### src/rtl/uart_tx_arbiter_if.sv
// Source handshakes and transmitter-side signals shared by uart_tx_arbiter and its environment.
// The master modport is the arbiter; the slave modport is the producers plus transmitter.
interface uart_tx_arbiter_if #(
   parameter int NUM_REQ = 4
);
   localparam int IDW = (NUM_REQ > 1) ? $clog2(NUM_REQ) : 1;

   logic [NUM_REQ-1:0]   req_valid;
   logic [8*NUM_REQ-1:0] req_data;
   logic [NUM_REQ-1:0]   req_ack;
   logic [7:0]           tx_data_o;
   logic                 tx_start_n;
   logic                 tx_busy_i;
   logic [IDW-1:0]       grant_id;
   logic                 grant_active;
   logic                 err_timeout;

   modport master (
      input  req_valid, req_data, tx_busy_i,
      output req_ack, tx_data_o, tx_start_n, grant_id, grant_active, err_timeout
   );

   modport slave (
      output req_valid, req_data, tx_busy_i,
      input  req_ack, tx_data_o, tx_start_n, grant_id, grant_active, err_timeout
   );
endinterface

### src/rtl/uart_tx_arbiter.sv
// Round-robin arbiter sharing one UART byte transmitter among NUM_REQ byte sources.
// One byte per frame: capture, one-cycle start strobe, then follow tx_busy_i to frame end.
module uart_tx_arbiter #(
   parameter int NUM_REQ      = 4,
   parameter int BUSY_TIMEOUT = 4
) (
   input  logic              clk,
   input  logic              rstn,
   uart_tx_arbiter_if.master bus
);
   localparam int IDW = (NUM_REQ > 1) ? $clog2(NUM_REQ) : 1;
   localparam int TW  = $clog2(BUSY_TIMEOUT + 1);
   localparam logic [IDW-1:0] LAST_ID    = IDW'(NUM_REQ - 1);
   localparam logic [TW-1:0]  TIMER_LAST = TW'((BUSY_TIMEOUT > 1) ? BUSY_TIMEOUT - 2 : 0);

   typedef enum logic [1:0] {IDLE, LAUNCH, WAIT_BUSY, WAIT_DONE} state_t;

   state_t             state, state_nxt;
   logic [IDW-1:0]     rr_ptr, rr_ptr_nxt;
   logic [TW-1:0]      timer, timer_nxt;
   logic [NUM_REQ-1:0] ack_q, ack_nxt;
   logic [7:0]         data_q, data_nxt;
   logic               start_n_q, start_n_nxt;
   logic [IDW-1:0]     grant_id_q, grant_id_nxt;
   logic               active_q, active_nxt;
   logic               err_q, err_nxt;

   logic               found;
   logic [IDW-1:0]     winner;
   logic [IDW-1:0]     scan;
   logic [7:0]         win_data;

   // Scan from rr_ptr upward with wrap; the first pending source wins.
   always_comb begin
      found    = 1'b0;
      winner   = '0;
      win_data = '0;
      scan     = rr_ptr;
      for (int i = 0; i < NUM_REQ; i++) begin
         if (!found && bus.req_valid[scan]) begin
            found  = 1'b1;
            winner = scan;
         end
         scan = (scan == LAST_ID) ? '0 : scan + IDW'(1);
      end
      for (int i = 0; i < NUM_REQ; i++) begin
         if (IDW'(i) == winner) win_data = bus.req_data[8*i +: 8];
      end
   end

   always_ff @(posedge clk or negedge rstn) begin
      if (!rstn) begin
         state      <= IDLE;
         rr_ptr     <= '0;
         timer      <= '0;
         ack_q      <= '0;
         data_q     <= '0;
         start_n_q  <= 1'b1;
         grant_id_q <= '0;
         active_q   <= 1'b0;
         err_q      <= 1'b0;
      end else begin
         state      <= state_nxt;
         rr_ptr     <= rr_ptr_nxt;
         timer      <= timer_nxt;
         ack_q      <= ack_nxt;
         data_q     <= data_nxt;
         start_n_q  <= start_n_nxt;
         grant_id_q <= grant_id_nxt;
         active_q   <= active_nxt;
         err_q      <= err_nxt;
      end
   end

   // A busy transmitter in IDLE belongs to someone else, so no grant is made.
   always_comb begin
      state_nxt = state;
      case (state)
         IDLE:      if (!bus.tx_busy_i && found) state_nxt = LAUNCH;
         LAUNCH:    state_nxt = WAIT_BUSY;
         WAIT_BUSY: begin
            if (bus.tx_busy_i)          state_nxt = WAIT_DONE;
            else if (timer >= TIMER_LAST) state_nxt = IDLE;
         end
         WAIT_DONE: if (!bus.tx_busy_i) state_nxt = IDLE;
         default:   state_nxt = IDLE;
      endcase
   end

   // Timeout fires on the edge where the incremented timer would reach BUSY_TIMEOUT-1.
   always_comb begin
      ack_nxt      = '0;
      start_n_nxt  = 1'b1;
      err_nxt      = 1'b0;
      data_nxt     = data_q;
      grant_id_nxt = grant_id_q;
      active_nxt   = active_q;
      rr_ptr_nxt   = rr_ptr;
      timer_nxt    = timer;
      case (state)
         IDLE: begin
            if (!bus.tx_busy_i && found) begin
               ack_nxt      = NUM_REQ'(1) << winner;
               start_n_nxt  = 1'b0;
               data_nxt     = win_data;
               grant_id_nxt = winner;
               active_nxt   = 1'b1;
               rr_ptr_nxt   = (winner == LAST_ID) ? '0 : winner + IDW'(1);
            end
         end
         LAUNCH:    timer_nxt = '0;
         WAIT_BUSY: begin
            if (!bus.tx_busy_i) begin
               if (timer >= TIMER_LAST) begin
                  err_nxt    = 1'b1;
                  active_nxt = 1'b0;
               end else begin
                  timer_nxt = timer + TW'(1);
               end
            end
         end
         WAIT_DONE: if (!bus.tx_busy_i) active_nxt = 1'b0;
         default:   ;
      endcase
   end

   assign bus.req_ack      = ack_q;
   assign bus.tx_data_o    = data_q;
   assign bus.tx_start_n   = start_n_q;
   assign bus.grant_id     = grant_id_q;
   assign bus.grant_active = active_q;
   assign bus.err_timeout  = err_q;
endmodule

### src/flat_wrapper.sv
// flat-port wrapper written by rule: the top's interface ports become plain ports
module uart_tx_arbiter_flat 
#(
   parameter int NUM_REQ      = 4,
   parameter int BUSY_TIMEOUT = 4
)
  (clk, rstn, bus_req_valid, bus_req_data, bus_tx_busy_i, bus_req_ack, bus_tx_data_o, bus_tx_start_n, bus_grant_id, bus_grant_active, bus_err_timeout);
  uart_tx_arbiter_if #(.NUM_REQ(NUM_REQ)) bus_i ();
  input  logic clk;
  input  logic rstn;
  input wire logic [$bits(bus_i.req_valid)-1:0] bus_req_valid;
  input wire logic [$bits(bus_i.req_data)-1:0] bus_req_data;
  input wire logic [$bits(bus_i.tx_busy_i)-1:0] bus_tx_busy_i;
  output wire logic [$bits(bus_i.req_ack)-1:0] bus_req_ack;
  output wire logic [$bits(bus_i.tx_data_o)-1:0] bus_tx_data_o;
  output wire logic [$bits(bus_i.tx_start_n)-1:0] bus_tx_start_n;
  output wire logic [$bits(bus_i.grant_id)-1:0] bus_grant_id;
  output wire logic [$bits(bus_i.grant_active)-1:0] bus_grant_active;
  output wire logic [$bits(bus_i.err_timeout)-1:0] bus_err_timeout;
  assign bus_i.req_valid = bus_req_valid;
  assign bus_i.req_data = bus_req_data;
  assign bus_i.tx_busy_i = bus_tx_busy_i;
  assign bus_req_ack = bus_i.req_ack;
  assign bus_tx_data_o = bus_i.tx_data_o;
  assign bus_tx_start_n = bus_i.tx_start_n;
  assign bus_grant_id = bus_i.grant_id;
  assign bus_grant_active = bus_i.grant_active;
  assign bus_err_timeout = bus_i.err_timeout;
  uart_tx_arbiter #(.NUM_REQ(NUM_REQ), .BUSY_TIMEOUT(BUSY_TIMEOUT)) u_core (.clk(clk), .rstn(rstn), .bus(bus_i));
endmodule
### config.mk
export PLATFORM = asap7
export DESIGN_NAME = uart_tx_arbiter_flat
export DESIGN_NICKNAME = d
export VERILOG_FILES = /design/src/rtl/uart_tx_arbiter_if.sv /design/src/rtl/uart_tx_arbiter.sv /design/src/flat_wrapper.sv
export SDC_FILE = /design/constraint.sdc
export NUM_CORES = 1
export LEC_CHECK = 0
export BUFFER_PORTS_ARGS = -buffer_cell BUFx4_ASAP7_75t_R
export CORE_MARGIN = 1
export CORE_UTILIZATION = 45
export CORNER = WC
export CTS_CLUSTER_DIAMETER = 50
export CTS_CLUSTER_SIZE = 40
export DETAILED_ROUTE_END_ITERATION = 10
export GPL_TIMING_DRIVEN = 0
export HOLD_SLACK_MARGIN = 12.0
export MAX_ROUTING_LAYER = M5
export PLACE_DENSITY_LB_ADDON = 0.05
export SLEW_MARGIN = 30
export SYNTH_ARGS = -nofsm -noshare
export SYNTH_HDL_FRONTEND = slang
export SYNTH_SLANG_ARGS = --single-unit
### constraint.sdc
# times in ps, capacitances in fF
create_clock -name clk -period 635 [get_ports clk]
set_input_delay 158.75 -clock clk [delete_from_list [all_inputs] [get_ports clk]]
set_output_delay 158.75 -clock clk [all_outputs]
set_load 1 [all_outputs]
======== Yosys cells after proc, flatten, opt, wreduce, memory -nomap -nowiden ========
Index checks and enable logic that the tools add are counted.
word-level totals
  bits in registers ....................... 24
  input port bits ......................... 39
  output and inout bits ................... 17
cells by class
  add/sub/neg operators ................... 5
  order comparisons ....................... 5
  eq/ne operators ......................... 16
  shifts and indexed selects .............. 1
  multiplexer cells ....................... 44
  reductions and logical operators ........ 16
operator list
  operator                                                    number
  2-to-1 mux 8 bit                                            4
  2-to-1 mux 2 bit                                            12
  2-to-1 mux 1 bit                                            17
  equality test 2 bit, second input constant                  6
  less-than comparator 2 x 3 -> 1 bit, second input constant  4
  adder 2 x 1 -> 2 bit, second input constant                 4
  binary-select mux 1 bit (select 2 bit)                      4
  2-to-1 mux 4 bit                                            2
  case mux 2 bit (4 select lines)                             1
  2-to-1 mux 3 bit                                            2
  != test 2 bit, second input constant                        3
  case mux 3 bit (2 select lines)                             1
  AND reduction 3 bit                                         2
  AND reduction 5 bit                                         1
  equality test 2 bit, first input constant                   2
  logical AND 1 bit                                           4
  zero test 1 bit                                             4
  zero test 2 bit                                             2
  != test 2 x 1 -> 1 bit, second input constant               2
  << shifter 1 x 2 -> 4 bit, first input constant             1
  adder 3 x 1 -> 3 bit, second input constant                 1
  >= comparator 3 x 2 -> 1 bit, second input constant         1
  != test 3 x 2 -> 1 bit, second input constant               1
  case mux 1 bit (3 select lines)                             1
  other kinds (5)                                             5

======== Logic depth before layout (Yosys ltp) ========
Gate-level depths: netlist of the first run.
  depth after elaboration ................. 17
  depth in mapped cells ................... 8
  depth with buffers taken out ............ 6

======== Worst setup path before layout of the first run ========
Ideal clock, no wire load.
  kind .................................... input to register
  start ................................... input bus_req_valid[1]
  end ..................................... register u_core.data_q[0] (netlist: u_core.bus.tx_data_o[0])
  library setup time ...................... 34.0 ps
  arrival ................................. 419.8 ps
  required time ........................... 601.0 ps
  path slack .............................. 181.2 ps
  cell stages on the path ................. 7
  path through ............................ INVx2 OA211x2 OAI21x1 BUFx4f AND3x1 OR5x1 OA21x2
on the way
  cells in the longest elaborated chain, start to end .. 17
  elaborated cells on any way between the ends .. 32
RTL lines
  element                                 line                   RTL
  from (decl)                             flat_wrapper.sv:11     input wire logic [$bits(bus_i.req_valid)-1:0] bus_req_valid;
  binary-select mux 1 bit (select 2 bit)  uart_tx_arbiter.sv:40  if (!found && bus.req_valid[scan]) begin
  2-to-1 mux 1 bit (not written as such)  uart_tx_arbiter.sv:40
  2-to-1 mux 1 bit                        uart_tx_arbiter.sv:40
  zero test 1 bit                         uart_tx_arbiter.sv:40
  logical AND 1 bit                       uart_tx_arbiter.sv:40
  2-to-1 mux 1 bit                        uart_tx_arbiter.sv:40
  zero test 1 bit                         uart_tx_arbiter.sv:40
  logical AND 1 bit                       uart_tx_arbiter.sv:40
  2-to-1 mux 1 bit                        uart_tx_arbiter.sv:40
  zero test 1 bit                         uart_tx_arbiter.sv:40
  logical AND 1 bit                       uart_tx_arbiter.sv:40
  2-to-1 mux 2 bit                        uart_tx_arbiter.sv:40
  zero test 2 bit                         uart_tx_arbiter.sv:47  if (IDW'(i) == winner) win_data = bus.req_data[8*i +: 8];
  2-to-1 mux 8 bit (4 in a row)           uart_tx_arbiter.sv:47
  to (signal assigned)                    uart_tx_arbiter.sv:67  data_q <= data_nxt;
  to (decl)                               uart_tx_arbiter.sv:22  logic [7:0] data_q, data_nxt;
Several ways; a longest one is shown, not always the timed one. The select of a mux whose other input is x is not followed.
A chain may end at the register's enable or synchronous reset.

======== Worst setup path in the final report of the first run ========
  start ................................... register u_core.rr_ptr[1]
  end ..................................... register u_core.data_q[4] (netlist: u_core.bus.tx_data_o[4])
on the way
  cells in the longest elaborated chain, start to end .. 17
  elaborated cells on any way between the ends .. 41
RTL lines
  element                                                        line                   RTL
  from (decl)                                                    uart_tx_arbiter.sv:19  logic [IDW-1:0] rr_ptr, rr_ptr_nxt;
  from (signal assigned)                                         uart_tx_arbiter.sv:64  rr_ptr <= rr_ptr_nxt;
  branches (longest 17 deep; another with adder 2 x 1 -> 2 bit)  -
Parallel ways; which one is timed is not known. The select of a mux whose other input is x is not followed.

==> key figures, run 1 <==
Placement
  – Detailed-placement wirelength estimate: 404 um
  – Port buffer count: 55
  – GPL Wtd Cong: 0.557

Drt
  – WL M2: 162 um
  – Routed WL: slightly above 500 um
  – DR vias: 1,760
  – Avg Vias per Cell: 6.24
  – Drt drc: 0
  – DR WL/cell: 1.78 um
  – Antenna Violating Nets Remaining: 0
  – DR iter-0 viols: 10
  – Wire length on M3: between 200 and 300 um
  – Pre-Repair DR Iteration Count: 3
  – M4 wire length: 40 um

Status
  – Run status: finished, final reports clean

STA
  – Slew margin rel.: 0.606
  – Final setup fails: 0
  – Setup TNS: 0 ps
  – Part of the cycle the worst path needs: 0.721
  – Minimum clock period: 458 ps
  – Clk_skew: ~8.4 ps
  – Fmax: 2180 MHz
  – RSZ-0062 raised after global routing: no
  – Final Hold Fails: 0
  – Final slew viol count: 0
  – Worst Max-Slew Pin Slew: 126 ps

Floorplanning
  – Core area: 43.4 um^2
  – Die height: 8.77 um
  – Rows: 24
  – Die area: 76.9 um^2
  – DIE WIDTH: 8.77 um
  – Initial core utilization: 0.475
  – I/O Pins: 56

Finish
  – Layout Nets: roughly 270
  – Area of the multi-input gates: 9.07 um^2
  – Fill cell count: between 200 and 250
  – Sequential Area: 9.10 um^2
  – Layout cell share with drive strength beyond 1: 0.380
  – Diode count: 0
  – Synthesis-to-finish area growth: 40.3%
  – Final core occ: 0.667

CTS
  – Clk Latency, worst-skew pair: 74 ps
  – CTS sink count: 24
  – Post-CTS Setup Bufs: 0
  – Clock root cell: BUFx2
  – TritonCTS clock tree: built
  – Cts hold-fix bufs: 0
  – Clk buf depth: 2
  – Reg clk slew, reported paths: 64 ps
  – H-Tree Depth: 1
  – TritonCTS Buffers: 3
  – Post-cts repair resize count: 0

Critical path
  – CP startpoint kind: flip-flop
  – Worst-path cell chain: OA211x2 > OAI21x1 > BUFx4f > AND3x1 > OR5x1 > OA21x2
  – Crit end category: flip-flop
  – End of the worst register-to-register path: u_core.bus.tx_data_o[4]
  – Max FO, Critical Path: 10
  – R2R cell count: 6
  – Worst Setup SP: u_core.rr_ptr[1]
  – CP top delay family: compound AO/OA/AOI/OAI gates
  – Slowest stage delay, CP: between 100 and 150 ps
  – Crit-path slowest cell: DFFASRHQNx1
  – Worst r2r src: u_core.rr_ptr[1]
  – Setup slack, reg-to-reg: 177 ps
  – WP data arrival: 508 ps
  – Worst Path Buf+Inv: 1
  – Kind of critical path: reg -> reg
  – Worst EP required: 685 ps

Synth
  – Ys Warns: 1
  – Yosys reg bits: 24
  – Sequential area share after synthesis: 0.441
  – Syn Inst Count: around 150
  – Avg Inst Size Synth: around 0.14 um^2
  – Unique cell type count in the Yosys netlist: 26
  – Syn Std Cell Area: 20.6 um^2

Pwr
  – Peak supply drop: ~1.4 mV
  – PD cells: 6520 mW/mm^2
  – P_leak: between 300 and 400 nW

Global route
  – Vias in the first global route: 1,747
  – Largest net degree at the start of global routing: 25
  – First-pass GRT wire length: around 810 um
  – Overall routing resource usage: 0.108
  – Remaining Overflow, GRT: 0

Min path
  – Hold WC Path Type: in -> async

Flow run
  – Max cap viols: 0
==> layout by cell type (no fill, tap or decap) <==
master        n
INVx1        25
OAI21x1       4
XNOR2x2       1
BUFx4f        1
AO21x1       11
OA22x2        1
OA21x2       11
OR4x1         2
OR3x1         1
BUFx2         3
NOR2x1        2
INVx2         3
OR5x1         8
BUFx4        55
AOI221x1      1
BUFx6f        4
BUFx12f       1
DFFASRHQNx1  24
AND2x2        4
OR2x4         1
INVx3         1
AND4x1        1
AO22x1        1
OA211x2       2
NAND2x1       3
TIEHIx1      24
BUFx8         1
AOI211x1      1
AND3x1       37
==> stage by stage <==
stage          cell area [um^2]  hold slack (ps)  total power, mW  setup slack, ps  cells
3_5_place_dp               28.6             87.1            0.175              110    278
5_1_grt                    28.9             79.6            0.196              167    282
6_report                   28.9             82.7            0.189              177    282
3_3_place_gp               28.6             82.9            0.172              122    278
4_1_cts                    28.9             84.5            0.189              181    282
2_1_floorplan              21.6             79.6            0.141              181    175
==> power breakdown <==
group | switching (mW) | internal [mW]
sequential | 0.00931 | 0.0528
clock | 0.0105 | 0.00440
combinational | 0.0486 | 0.0627
total | 0.0684 | 0.120
==> cells by family after synthesis <==
kind of cell / Yosys count / share of synthesized area
xor gates and xnor gates: 1 / 0.00778
other: 1 / 0.00212
and+or+nand+nor: 59 / 0.265
buffers and inverters: 35 / 0.117
AOI/OAI and AO/OA: 32 / 0.167
DFF: 24 / 0.441
==> worst max-delay path by stage <==
stage	to	cells after the start	slack (ps)
2_1_floorplan	u_core.bus.tx_data_o[0]	7	181
3_3_place_gp	u_core.bus.tx_data_o[4]	8	122
3_5_place_dp	u_core.bus.tx_data_o[4]	8	110
4_1_cts	u_core.bus.tx_data_o[3]	7	181
5_1_grt	u_core.bus.tx_data_o[4]	7	167
6_report	u_core.bus.tx_data_o[4]	6	177
==> worst reg2reg max path: cells and delay by family (launching register included) <==
family	cells	stage delay (ps)
DFF	1	131
AOI/OAI and AO/OA	3	167
buffers and inverters	1	62
and+or+nand+nor	2	76
==> synth_stat cells (all sizes together) <==
cell type	instances	area share
XNOR2	1	0.0078
DFFASRHQN	24	0.44
AND3	37	0.16
INV	28	0.062
AO22	1	0.0064
AO21	11	0.047
BUF	7	0.055
OR5	8	0.045
AOI221	1	0.0099
AOI211	1	0.0085
TIEHI	1	0.0021
NAND2	3	0.013
OA22	1	0.0071
OR2	1	0.0057
OAI21	4	0.023
OA211	2	0.011
NOR2	2	0.0085
OR3	1	0.0042
AND2	4	0.017
OR4	2	0.0099
OA21	11	0.054
AND4	1	0.0050
==> layout make-up <==
class,instances,area share
multi-input combinational,92,0.314
tap,48,0.0484
timing repair buffer,55,0.194
tie,24,0.0363
clock inverter,1,0.00252
inverter,28,0.0439
sequential,24,0.315
buffer,7,0.0393
clock buffer,3,0.00756
==> flip-flops by register name, indices dropped and copies added (netlist names) <==
register,count
u_core.bus.tx_data_o,8
u_core.bus.req_ack,4
u_core.timer,3
u_core.bus.grant_id,2
u_core.rr_ptr,2
u_core.state,2
u_core.bus.err_timeout,1
u_core.bus.grant_active,1
u_core.bus.tx_start_n,1
==> routing by layer <==
layer  vias up  part of all wire  global-route usage
M1         666                 -                   -
M2         920              0.32               0.165
M3         131              0.50               0.169
M4          43             0.080              0.0236
M5           0             0.089              0.0477
M6           0                 0                   -
M7           -                 0                   -
No activity file was read; power rests on OpenSTA's default activity.
==> run 2: changes to the inputs <==
- ABC_AREA: default -> 1
- clock period: 635 -> 410 ps (I/O delays scaled with it)
==> run 2 against run 1 <==
Against the previous run:
- the run now ends with negative setup slack unresolved
- worst hold slack got worse by 52 ps
- cell area grew 44%
- clock-buffer cell count grew 1
- first-iteration DRC count up 100%
- via count rose by 20%
- register-to-register slack worse by 290 ps
- sequential share of layout area is 9.6 points lower
- non-clock buffer count grew 26
- synthesized cell count grew 46%
- largest cell class is now multi-input gates
- highest routed layer unchanged
==> key figures, run 2 <==
Critical path
  – Worst-path cell chain: BUFx6f > XOR2x1 > OAI21x1 > NAND2x2 > NAND3x2 > NOR2x2 > BUFx3 > NOR2x2 > BUFx6f > AND3x1 > NOR2x1 > AOI21x1
  – Slowest stage delay, CP: 105 ps
  – Kind of critical path: reg -> reg
  – Worst EP required: 456 ps
  – R2R cell count: 12
  – CP top delay family: simple AND/OR/NAND/NOR gates
  – Crit-path slowest cell: DFFASRHQNx1
  – Worst Path Buf+Inv: 3
  – WP data arrival: 566 ps
  – CP startpoint kind: flip-flop
  – Max FO, Critical Path: 7
  – Crit end category: flip-flop
  – Critical path depth: 12

Synth
  – Syn Inst Count: roughly 220
  – Yosys reg bits: 24
  – Post-synthesis async set-or-reset flop share: 1.00
  – Unique cell type count in the Yosys netlist: 30
  – Synth top area share: 0.313
  – Syn Std Cell Area: about 29 um^2
  – Top FF cell, synth: DFFASRHQNx1
  – Synth area leaders: DFFASRHQNx1 (31%), NOR2x1 (9.6%), AOI21x1 (7.2%)
  – Most frequent cell after synthesis: INVx1
  – Avg Inst Size Synth: between 0.1 and 0.15 um^2
  – Commonest cells in the netlist: INVx1 (39), NOR2x1 (32), DFFASRHQNx1 (24), AOI21x1 (18), NAND2x1 (16)
  – Ys Warns: 1
  – Sequential area share after synthesis: 0.313
  – Cell taking the most area after synthesis: DFFASRHQNx1

Placement
  – GPL Wtd Cong: 0.558
  – Port buffer count: 55
  – Detailed-placement wirelength estimate: 427 um
  – DP Cell Count: between 300 and 400
  – Setup WS pre-CTS: -149 ps

STA
  – RSZ-0062 raised after global routing: yes
  – Final setup fails: 19
  – Part of the cycle the worst path needs: 1.27
  – Worst Max-Slew Pin Slew: approximately 90 ps
  – Minimum clock period: 520 ps
  – Final Hold Fails: 0
  – Clk_skew: between 6 and 7 ps
  – Final WS setup: -110 ps
  – Final slew viol count: 0
  – Fmax: 1920 MHz
  – Slew margin rel.: 0.721

Finish
  – Commonest non-fill, non-tap cell in the layout: BUFx4
  – Final core occ: 0.667
  – Fill cell count: 377
  – Max FFs per register: 8
  – Diode count: 0
  – Commonest cells after routing, fill and taps aside: BUFx4 (55), INVx1 (37), DFFASRHQNx1 (24), TIEHIx1 (24), NOR2x1 (21)
  – Layout cell share with drive strength beyond 1: 0.434
  – Layout Nets: 367
  – Final non-filler cell total: 385
  – Synthesis-to-finish area growth: 43.6%

Global route
  – Overall routing resource usage: 0.0924
  – Remaining Overflow, GRT: 0
  – Vias in the first global route: 2,123
  – First-pass GRT wire length: 931 um
  – Largest net degree at the start of global routing: 25

CTS
  – Clk buf depth: 2
  – Reg clk slew, reported paths: ~62 ps
  – TritonCTS Buffers: 3
  – Clock root cell: BUFx2
  – CTS sink count: 24
  – TritonCTS clock tree: built
  – Clk Latency, worst-skew pair: 71 ps
  – H-Tree Depth: 1

Floorplanning
  – Die area: roughly 100 um^2
  – Rows: 29
  – Core area: 62.6 um^2
  – Die height: 10.0 um
  – I/O Pins: 56
  – DIE WIDTH: 10.0 um
  – Initial core utilization: 0.464

Status
  – Run status: complete, but fails checks
  – Failing checks: negative setup slack

Drt
  – Antenna Violating Nets Remaining: 0
  – Avg Vias per Cell: 5.48
  – Routed WL: 549 um
  – DR iter-0 viols: 20
  – Drt drc: 0
  – DR vias: 2,111
  – Pre-Repair DR Iteration Count: 3
  – DR WL/cell: 1.43 um

Min path
  – Hold WC Path Type: in -> async

Flow run
  – Max cap viols: 0
run 2: worst register-to-register path: cells and delay by family, from the launching register on:
kind            cells  stage delay [ps]
compound gates      2               47
xor+xnor            1               51
simple gates        6              179
flops               1              105
buf+inv             3              113
run 2: worst paths after layout:
check / end / slack (ps) / start
worst min-delay path: u_core.bus.req_ack[0] / 30 / rstn
worst max-delay path: u_core.bus.tx_data_o[1] / -110 / u_core.rr_ptr[0]
worst max register to register: u_core.bus.tx_data_o[1] / -110 / u_core.rr_ptr[0]
min in group clk: u_core.bus.tx_data_o[0] / 62 / bus_req_data[24]
worst min register to register: u_core.timer[1] / 90 / u_core.timer[1]
max in group asynchronous: u_core.bus.tx_start_n / 320 / rstn
run 2: metrics by stage:
step / TNS, ps / hold slack, ps / instance area [um^2]
4_1_cts: -1755 / 32.5 / 41.2
2_1_floorplan: -1377 / 59.7 / 30.7
5_1_grt: -2141 / 29.2 / 41.7
3_5_place_dp: -1987 / 93.1 / 38.0
6_report: -1746 / 30.5 / 41.7
3_3_place_gp: -1923 / 93.0 / 38.0
run 2: kinds of logic after synthesis:
group                     Yosys count  share of synthesized area
AOI/OAI and AO/OA                  39                      0.152
xor gates and xnor gates            4                     0.0226
buffers and inverters              52                      0.123
DFF                                24                      0.313
other                               1                    0.00151
and+or+nand+nor                   102                      0.387
run 2: area by class of cell:
cell class              instances  area (um^2)  share of cell area
well taps                      58         1.69              0.0405
tie cells                      24         1.05              0.0252
flip-flops and latches         24         9.10               0.218
inverters                      42         2.01              0.0482
multi-input cells             145         17.2               0.412
plain buffers                  10         1.97              0.0472
clock buffers                   4        0.394             0.00944
repair buffers                 78         8.31               0.199
run 2: repair_timing:
action	4_1_cts	5_1_grt
setup buffers	16	3
hold buffers	0	0
pin swaps	7	11
setup endpoints to repair	19	19
gates cloned	4	0
endpoints found under the hold margin	0	0
resized for setup	23	7
run 2: metal layers:
metal	wire (um)	share of wire	track usage
M7	0	0	-
M2	217	0.40	0.155
M4	37	0.067	0.0204
M3	266	0.48	0.147
M5	28	0.051	0.0213
M6	0	0	-
Power of run 2 is not shown: default switching activity piles up to over one toggle a cycle in this logic, so the estimate is an artifact.
==> run 3: changes to the inputs <==
- CORE_UTILIZATION: 45 -> 49
==> run 3 against run 2 <==
Against the previous run:
- the flow still finishes with violations (negative setup slack)
- die area down 6.6%
- via count down 1.7%
- register-to-register slack about the same
- clock-buffer cell count unchanged
- critical path depth up 1
- maximum frequency up 0.25%
- sequential cell count unchanged
- cell count unchanged
- worst hold slack worse by 2.4 ps
- sequential share of layout area up 0.15 points
- non-clock buffer count up 1
- largest cell class unchanged
==> key figures, run 3 (synthesis gave the netlist of run 2 again) <==
Status
  – Failing checks: negative setup slack
  – Run status: complete, but fails checks

Critical path
  – Worst Path Buf+Inv: 5
  – WP data arrival: 567 ps
  – Slowest stage delay, CP: 106 ps
  – Worst-path cell chain: BUFx6f > BUFx12f > NOR2x2 > OAI21x1 > AND2x4 > NAND3x2 > NOR2x2 > INVx2 > AND3x4 > BUFx12f > BUFx12f > NOR2x1 > AOI21x1
  – Max FO, Critical Path: 8
  – Most frequent CP cell: BUFx12f
  – Crit end category: flip-flop
  – Worst EP required: 458 ps
  – Crit-path slowest cell: DFFASRHQNx1
  – Kind of critical path: reg -> reg
  – CP startpoint kind: flip-flop
  – CP top delay family: simple AND/OR/NAND/NOR gates

STA
  – Clk_skew: 4.89 ps
  – Final Hold Fails: 0
  – Final setup fails: 19
  – Minimum clock period: just over 500 ps
  – Fmax: 1930 MHz
  – Part of the cycle the worst path needs: 1.27
  – RSZ-0062 raised after global routing: yes
  – Final WS setup: -109 ps
  – Worst Max-Slew Pin Slew: 89.8 ps
  – Final slew viol count: 0
  – Slew margin rel.: 0.719

Drt
  – DR WL/cell: 1.41 um
  – Pre-Repair DR Iteration Count: 2
  – DR iter-0 viols: 12
  – Routed WL: 542 um
  – Antenna Violating Nets Remaining: 0
  – Drt drc: 0
  – Avg Vias per Cell: 5.39
  – DR vias: 2,076

CTS
  – TritonCTS clock tree: built
  – H-Tree Depth: 1
  – Clk Latency, worst-skew pair: approximately 72 ps
  – Clock root cell: BUFx2
  – Clk buf depth: 2
  – CTS sink count: 24
  – Reg clk slew, reported paths: 64 ps
  – TritonCTS Buffers: 3

Floorplanning
  – Initial core utilization: 0.501
  – Die height: 9.70 um
  – I/O Pins: 56
  – Rows: 28
  – Die area: 94.1 um^2
  – DIE WIDTH: 9.70 um
  – Core area: between 50 and 60 um^2

Placement
  – Setup WS pre-CTS: -152 ps
  – Port buffer count: 55
  – GPL Wtd Cong: 0.581
  – Detailed-placement wirelength estimate: about 420 um

Global route
  – M3 usage: 0.147
  – Grt M4 use: 0.0127
  – M2 Use GR: 0.160
  – First-pass GRT wire length: 910 um
  – Overall routing resource usage: 0.0938
  – Most used routing layer: M2
  – Largest net degree at the start of global routing: 25
  – Vias in the first global route: 2,096
  – Remaining Overflow, GRT: 0

Finish
  – Commonest non-fill, non-tap cell in the layout: BUFx4
  – Fill cell count: around 320
  – Layout Nets: 369
  – Layout cell share with drive strength beyond 1: 0.426
  – Max FFs per register: 8
  – Synthesis-to-finish area growth: 42.7%
  – Commonest cells after routing, fill and taps aside: BUFx4 (55), INVx1 (37), NOR2x1 (26)
  – Diode count: 0

Min path
  – Hold WC Path Type: in -> async

Flow run
  – Max cap viols: 0
run 3: final timing paths:
kind	from	end	slack (ps)	cells after the start
setup reg to reg	u_core.rr_ptr[0]	u_core.bus.tx_data_o[2]	-109	13
min in group clk	bus_req_data[24]	u_core.bus.tx_data_o[0]	60	3
setup / recovery	u_core.rr_ptr[0]	u_core.bus.tx_data_o[2]	-109	13
max in group asynchronous	rstn	u_core.bus.tx_start_n	322	1
hold reg to reg	u_core.timer[1]	u_core.timer[1]	90	1
hold / removal	rstn	u_core.bus.tx_data_o[0]	28	1
run 3: worst reg2reg max path, stage by stage, from the launching register on:
cell and delay, ps:
DFFASRHQNx1 106, BUFx6f 43, BUFx12f 35, NOR2x2 20, OAI21x1 25, AND2x4 39
NAND3x2 31, NOR2x2 30, INVx2 23, AND3x4 45, BUFx12f 30, BUFx12f 29
NOR2x1 18, AOI21x1 21
run 3: what timing repair did:
action | CTS | global route
setup endpoints to repair | 19 | 19
pin swaps | 8 | 5
hold buffers | 0 | 0
cloned | 2 | 2
resized for setup | 5 | 15
setup buffers | 14 | 7
run 3: per-stage QoR:
| stage | area, um^2 | TNS [ps] | hold WS [ps] | cells | util |
|---|---|---|---|---|---|
| after floorplan | 30.7 | -1377 | 59.7 | 245 | - |
| after global placement | 38.0 | -1900 | 93.3 | 356 | 0.655 |
| after detailed placement | 38.0 | -1976 | 93.3 | 356 | 0.655 |
| after CTS | 40.0 | -1726 | 29.5 | 376 | 0.691 |
| after global routing | 41.4 | -2116 | 27.5 | 385 | 0.715 |
| final | 41.4 | -1753 | 28.1 | 385 | 0.715 |
run 3: area by class of cell:
type	count	area [um^2]	share of cell area
plain buffers	10	1.97	0.0475
clock buffers	4	0.394	0.00950
inverters	42	2.03	0.0489
multi-input cells	145	16.9	0.408
flip-flops and latches	24	9.10	0.220
well taps	56	1.63	0.0394
tie cells	24	1.05	0.0253
repair buffers	79	8.27	0.200
repair inverters	1	0.102	0.00246
run 3: metal layers:
metal,vias up,routed length [um],part of all wire
M7,-,0,0
M6,0,0,0
M5,0,30,0.055
M4,34,24,0.044
M3,83,269,0.50
M2,1084,218,0.40
M1,875,-,-
Power of run 3 is left out for the same reason.
